## config.mk

```make
export PLATFORM = asap7
export DESIGN_NAME = exe_muldiv
export DESIGN_NICKNAME = d
export VERILOG_FILES = /design/src/rtl/exe_muldiv.sv
export SDC_FILE = /design/constraint.sdc
export NUM_CORES = 2
export LEC_CHECK = 0
export ABC_AREA = 0
export BUFFER_PORTS_ARGS = -buffer_cell BUFx3_ASAP7_75t_R
export CORE_MARGIN = 0.75
export CORE_UTILIZATION = 30
export CORNER = WC
export DETAILED_ROUTE_END_ITERATION = 8
export GPL_TIMING_DRIVEN = 0
export PLACE_DENSITY = 0.48
export SETUP_SLACK_MARGIN = 20.0
export SLEW_MARGIN = 15
export SYNTH_ARGS = -nofsm -noshare
export SYNTH_HDL_FRONTEND = slang
export SYNTH_SLANG_ARGS = --single-unit
```

## constraint.sdc

```tcl
# times in ps, capacitances in fF
create_clock -name clk -period 2310 [get_ports clk]
set_clock_uncertainty 5 [all_clocks]
set_input_delay 462 -clock clk [delete_from_list [all_inputs] [get_ports clk]]
set_output_delay 462 -clock clk [all_outputs]
set_load 1 [all_outputs]
```

## src/rtl/exe_muldiv.sv

```systemverilog
// exe_muldiv: RV32M/RV64M multiply/divide unit. A pipelined multiplier and an optional
// iterative restoring divider share one writeback port. Define MULDIV_DIV_EN to build the divider.
module exe_muldiv #(
    parameter int XLEN        = 32,
    parameter int MUL_LATENCY = 3,
    parameter int REG_W       = 5
) (
    input  logic             clk,
    input  logic             rst,
    input  logic             flush,
    input  logic             in_valid,
    output logic             in_ready,
    input  logic [2:0]       in_op,
    input  logic [XLEN-1:0]  in_rs1,
    input  logic [XLEN-1:0]  in_rs2,
    input  logic [REG_W-1:0] in_rd,
    output logic             wb_valid,
    output logic             wb_register_write,
    output logic [REG_W-1:0] wb_rd,
    output logic [XLEN-1:0]  wb_result
);

    logic                               accept;
    logic                               acc_mul;
    logic signed [XLEN:0]               a_q;
    logic signed [XLEN:0]               b_q;
    logic                               hi_q;
    logic                               zero_q;
    logic [2*XLEN-1:0]                  prod;
    logic [XLEN-1:0]                    prod_res;
    logic [MUL_LATENCY:1]               vld_pipe;
    logic [MUL_LATENCY:1][REG_W-1:0]    rd_pipe;
    logic [MUL_LATENCY:2][XLEN-1:0]     res_pipe;
    logic                               div_vld;
    logic [REG_W-1:0]                   div_rd;
    logic [XLEN-1:0]                    div_res;

    assign accept = in_valid & in_ready;

    // Stage 1 holds the XLEN+1 extended operands; the product is formed between stages 1 and 2.
    always_ff @(posedge clk or negedge rst) begin
        if (!rst) begin
            a_q    <= '0;
            b_q    <= '0;
            hi_q   <= 1'b0;
            zero_q <= 1'b0;
        end else if (acc_mul) begin
            a_q    <= {((in_op == 3'd1) || (in_op == 3'd2)) & in_rs1[XLEN-1], in_rs1};
            b_q    <= {(in_op == 3'd1) & in_rs2[XLEN-1], in_rs2};
            hi_q   <= (in_op[1:0] != 2'd0);
            zero_q <= in_op[2];
        end
    end

    assign prod     = (2*XLEN)'(a_q * b_q);
    assign prod_res = zero_q ? '0 : (hi_q ? prod[2*XLEN-1:XLEN] : prod[XLEN-1:0]);

    always_ff @(posedge clk or negedge rst) begin
        if (!rst) begin
            vld_pipe <= '0;
            rd_pipe  <= '0;
            res_pipe <= '0;
        end else begin
            vld_pipe[1] <= acc_mul;
            rd_pipe[1]  <= in_rd;
            res_pipe[2] <= prod_res;
            for (int i = 2; i <= MUL_LATENCY; i++) begin
                vld_pipe[i] <= vld_pipe[i-1];
                rd_pipe[i]  <= rd_pipe[i-1];
            end
            for (int i = 3; i <= MUL_LATENCY; i++) res_pipe[i] <= res_pipe[i-1];
            if (flush) vld_pipe <= '0;
        end
    end

`ifdef MULDIV_DIV_EN
    localparam logic [1:0] IDLE = 2'd0;
    localparam logic [1:0] BUSY = 2'd1;
    localparam logic [1:0] DONE = 2'd2;
    localparam int CW = $clog2(XLEN);
    localparam logic [XLEN-1:0] XMIN = {1'b1, {(XLEN-1){1'b0}}};

    logic [1:0]      state;
    logic [CW-1:0]   cnt;
    logic [XLEN-1:0] quo, rem, dvs;
    logic            q_neg, r_neg, is_rem;
    logic            acc_div, sgn, neg_a, neg_b;
    logic [XLEN:0]   shifted, diff;

    // DIV/REM have funct3[0] clear; the unsigned variants set it.
    assign sgn     = ~in_op[0];
    assign neg_a   = sgn & in_rs1[XLEN-1];
    assign neg_b   = sgn & in_rs2[XLEN-1];
    assign shifted = {rem, quo[XLEN-1]};
    assign diff    = shifted - {1'b0, dvs};

    // A divide waits for the multiplier to drain so the two never reach writeback together.
    assign in_ready = ~flush & (state == IDLE) & ~(in_op[2] & (|vld_pipe));
    assign acc_mul  = accept & ~in_op[2];
    assign acc_div  = accept & in_op[2];

    always_ff @(posedge clk or negedge rst) begin
        if (!rst) begin
            state   <= IDLE;
            cnt     <= '0;
            quo     <= '0;
            rem     <= '0;
            dvs     <= '0;
            q_neg   <= 1'b0;
            r_neg   <= 1'b0;
            is_rem  <= 1'b0;
            div_vld <= 1'b0;
            div_rd  <= '0;
            div_res <= '0;
        end else if (flush) begin
            state   <= IDLE;
            div_vld <= 1'b0;
        end else begin
            div_vld <= 1'b0;
            case (state)
                IDLE: if (acc_div) begin
                    div_rd <= in_rd;
                    is_rem <= in_op[1];
                    if (in_rs2 == '0) begin
                        quo   <= '1;
                        rem   <= in_rs1;
                        q_neg <= 1'b0;
                        r_neg <= 1'b0;
                        state <= DONE;
                    end else if (sgn && in_rs1 == XMIN && in_rs2 == '1) begin
                        quo   <= XMIN;
                        rem   <= '0;
                        q_neg <= 1'b0;
                        r_neg <= 1'b0;
                        state <= DONE;
                    end else begin
                        quo   <= neg_a ? -in_rs1 : in_rs1;
                        dvs   <= neg_b ? -in_rs2 : in_rs2;
                        rem   <= '0;
                        q_neg <= neg_a ^ neg_b;
                        r_neg <= neg_a;
                        cnt   <= CW'(XLEN-1);
                        state <= BUSY;
                    end
                end
                BUSY: begin
                    if (!diff[XLEN]) begin
                        rem <= diff[XLEN-1:0];
                        quo <= {quo[XLEN-2:0], 1'b1};
                    end else begin
                        rem <= shifted[XLEN-1:0];
                        quo <= {quo[XLEN-2:0], 1'b0};
                    end
                    cnt <= cnt - 1'b1;
                    if (cnt == '0) state <= DONE;
                end
                DONE: begin
                    div_res <= is_rem ? (r_neg ? -rem : rem) : (q_neg ? -quo : quo);
                    div_vld <= 1'b1;
                    state   <= IDLE;
                end
                default: state <= IDLE;
            endcase
        end
    end
`else
    assign in_ready = ~flush;
    assign acc_mul  = accept;
    assign div_vld  = 1'b0;
    assign div_rd   = '0;
    assign div_res  = '0;
`endif

    always_ff @(posedge clk or negedge rst) begin
        if (!rst) begin
            wb_valid  <= 1'b0;
            wb_rd     <= '0;
            wb_result <= '0;
        end else if (!flush && vld_pipe[MUL_LATENCY]) begin
            wb_valid  <= 1'b1;
            wb_rd     <= rd_pipe[MUL_LATENCY];
            wb_result <= res_pipe[MUL_LATENCY];
        end else if (!flush && div_vld) begin
            wb_valid  <= 1'b1;
            wb_rd     <= div_rd;
            wb_result <= div_res;
        end else begin
            wb_valid  <= 1'b0;
            wb_rd     <= '0;
            wb_result <= '0;
        end
    end

    assign wb_register_write = wb_valid;

endmodule

```

==> metrics.csv <==
metric;value;unit
routed_via_density;6.78;
syn_avg_cell_area;0.108;sq um
synth_ff_type;DFFASRHQNx1;
fillers;10773;
rows;171;
yosysMostFrequentCell;INVx1;
grtUsageTotal;0.105;
drt_iter0_markers;1158;
end_kind;flop;
synth.area.top_cells;FAx1 34%, NOR2x1 16%, INVx1 14%;
yosysUniqueCellTypes;43;
start_util;0.301;
startpoint_type;flop;
required;2398;ps
ys_seq_area_frac;0.111;
drive_gt1_frac;0.209;
grt_pass1_wl;28.2;mm
core;2130;sq um
route.detailed.drc;0;
hold_buffers;0;
htreeDepth;4;
max_freq;478;MHz
grt_max_degree;68;
synth_top_area_share;0.343;
io_buffers;114;
grt-ovfl-total;0;
path_class;flop to flop;
mappedNetlistArea;643;sq um
wl_per_cell;2.91;um
setup_slack;216;ps
die-area;2280;sq um
slew_viol_final;0;
drv_cap;0;
first_global_vias;41933;
tns;0;ps
worstMarginPinSlew;270;ps
cts_tree;done;
yosys_warnings;1;
clock_latency;107;ps
cts_buffers;17;
finalWirelength;19.5;mm
hold_path.class;flop to flop;
cp_slowest_cell;FAx1;
ys_ff_latch;188;
hold_viol;0;
cpLargestDelayFamily;adder cells;
finalSetupViolations;0;
holdPathStages;1;
status;completed;
cts_setup_buffers;0;
path_depth;31;
cts_num_sinks;188;
cts_resized;0;
syn-instance-count;5934;
worst_r2r_path_depth;31;
first_pass_iters;4;
path_clk_slew;22;ps
period_minus_slack;2094;ps
worstPathMaxFanout;10;
cp_num_buf_inv;9;
post-route-util;0.322;
ant_nets;0;
dpl_worst_slack;237;ps
cp_slowest_stage_delay;152;ps
fin_nets;7429;
cp_common_cell;FAx1;
yosysTopAreaCell;FAx1;
synth.cells.most_frequent;1986 x INVx1, 1152 x NOR2x1, 1080 x FAx1, 328 x BUFx2, 188 x DFFASRHQNx1;
rsz0062_at_grt;no;
n_antenna_cell;0;
cts_root_buf;BUFx16f;
syn_to_final_growth;6.90;%
async_reset_ff_frac;1.00;
fin_crit_sh;0.907;
dp_hpwl;17.0;mm
arrival;2182;ps
slew_headroom;0.155;
clockBufferDepth;2;
gp_congestion;0.627;
die_h;47.8;um
floorplan.die.width;47.8;um
dr_total_vias;45490;
pin_count;116;
[cell type report]
class	count	area (sq um)	area share
well taps	428	12.5	0.0182
clock inverters	14	3.43	0.00499
repair buffers	133	12.7	0.0184
tie cells	188	8.22	0.0120
flip-flops and latches	188	71.3	0.104
multi-input cells	3418	459	0.668
clock buffers	18	7.52	0.0110
inverters	1988	87.0	0.127
plain buffers	339	25.2	0.0366
[cell usage in the layout, fill, tap and decap left out, types with 5 or more instances in the layout]
cell	count
OAI21x1	16
INVx1	1984
OA22x2	5
BUFx24	18
AND3x1	46
OR4x1	8
AO22x1	7
BUFx6f	6
OR2x2	175
DFFASRHQNx1	188
TIEHIx1	188
XNOR2x2	180
XOR2x2	130
MAJx2	89
XNOR2x1	20
AND4x1	5
BUFx2	337
OR3x1	54
AOI21x1	15
BUFx3	123
OA21x2	90
NAND2x1	75
AND2x2	92
OA211x2	36
FAx1	1080
AO21x1	117
NOR2x1	1152
[flip-flops by register name (all words and copies together) (netlist names), 3 cells and up]
register	cells
a_q	33
wb_result	32
wb_rd	5
b_q	33
vld_pipe	3
rd_pipe	15
res_pipe	64
[metrics by stage]
stage          cells  hold WS (ps)  area [sq um]
2_1_floorplan   6121          62.2           651
3_3_place_gp    6663          62.3           673
3_5_place_dp    6680          62.6           676
4_1_cts         6712          40.3           687
5_1_grt         6714          52.9           687
6_report        6714          52.8           687
[metal layers]
layer	part of all wire	GRT usage	routed length (um)
M2	0.37	0.252	7280
M3	0.48	0.207	9370
M4	0.13	0.0466	2630
M5	0.012	0.00965	240
M6	0	0	0
M7	0.00026	0	5
[cell families (layout without fill, tap and decap cells)]
group / after synthesis / in the layout / synth area share
other: 1 / 188 / 0.0000681
XOR/XNOR: 330 / 330 / 0.0828
AO/OA/AOI/OAI: 303 / 303 / 0.0493
flip-flops: 188 / 188 / 0.111
adder cells (fa/ha/maj): 1169 / 1169 / 0.361
AND/OR/NAND/NOR: 1616 / 1616 / 0.221
buffers and inverters: 2327 / 2492 / 0.175
[worst register-to-register path, delay by kind of cell (launching register included)]
family          cells  stage delay (ps)
buf+inv             9              557
simple gates        5              273
flops               1              119
xor+xnor            2               92
fa+ha+maj           9              695
compound gates      6              339
[path summary, 6_finish.rpt]
kind | startpoint | endpoint | slack (ps)
min in group asynchronous | rst | wb_result[27]$_DFF_PN0_ | 353
setup reg to reg | a_q[1]$_DFFE_PN0P_ | res_pipe[20]$_DFF_PN0_ | 216
setup / recovery | a_q[1]$_DFFE_PN0P_ | res_pipe[20]$_DFF_PN0_ | 216
hold reg to reg | res_pipe[16]$_DFF_PN0_ | res_pipe[48]$_DFF_PN0_ | 53
max in group asynchronous | rst | a_q[14]$_DFFE_PN0P_ | 1753
hold / removal | res_pipe[16]$_DFF_PN0_ | res_pipe[48]$_DFF_PN0_ | 53
Power is left out: the tool's default activity adds up to more than one toggle a clock period on the data nets, which glitch-free logic cannot reach.
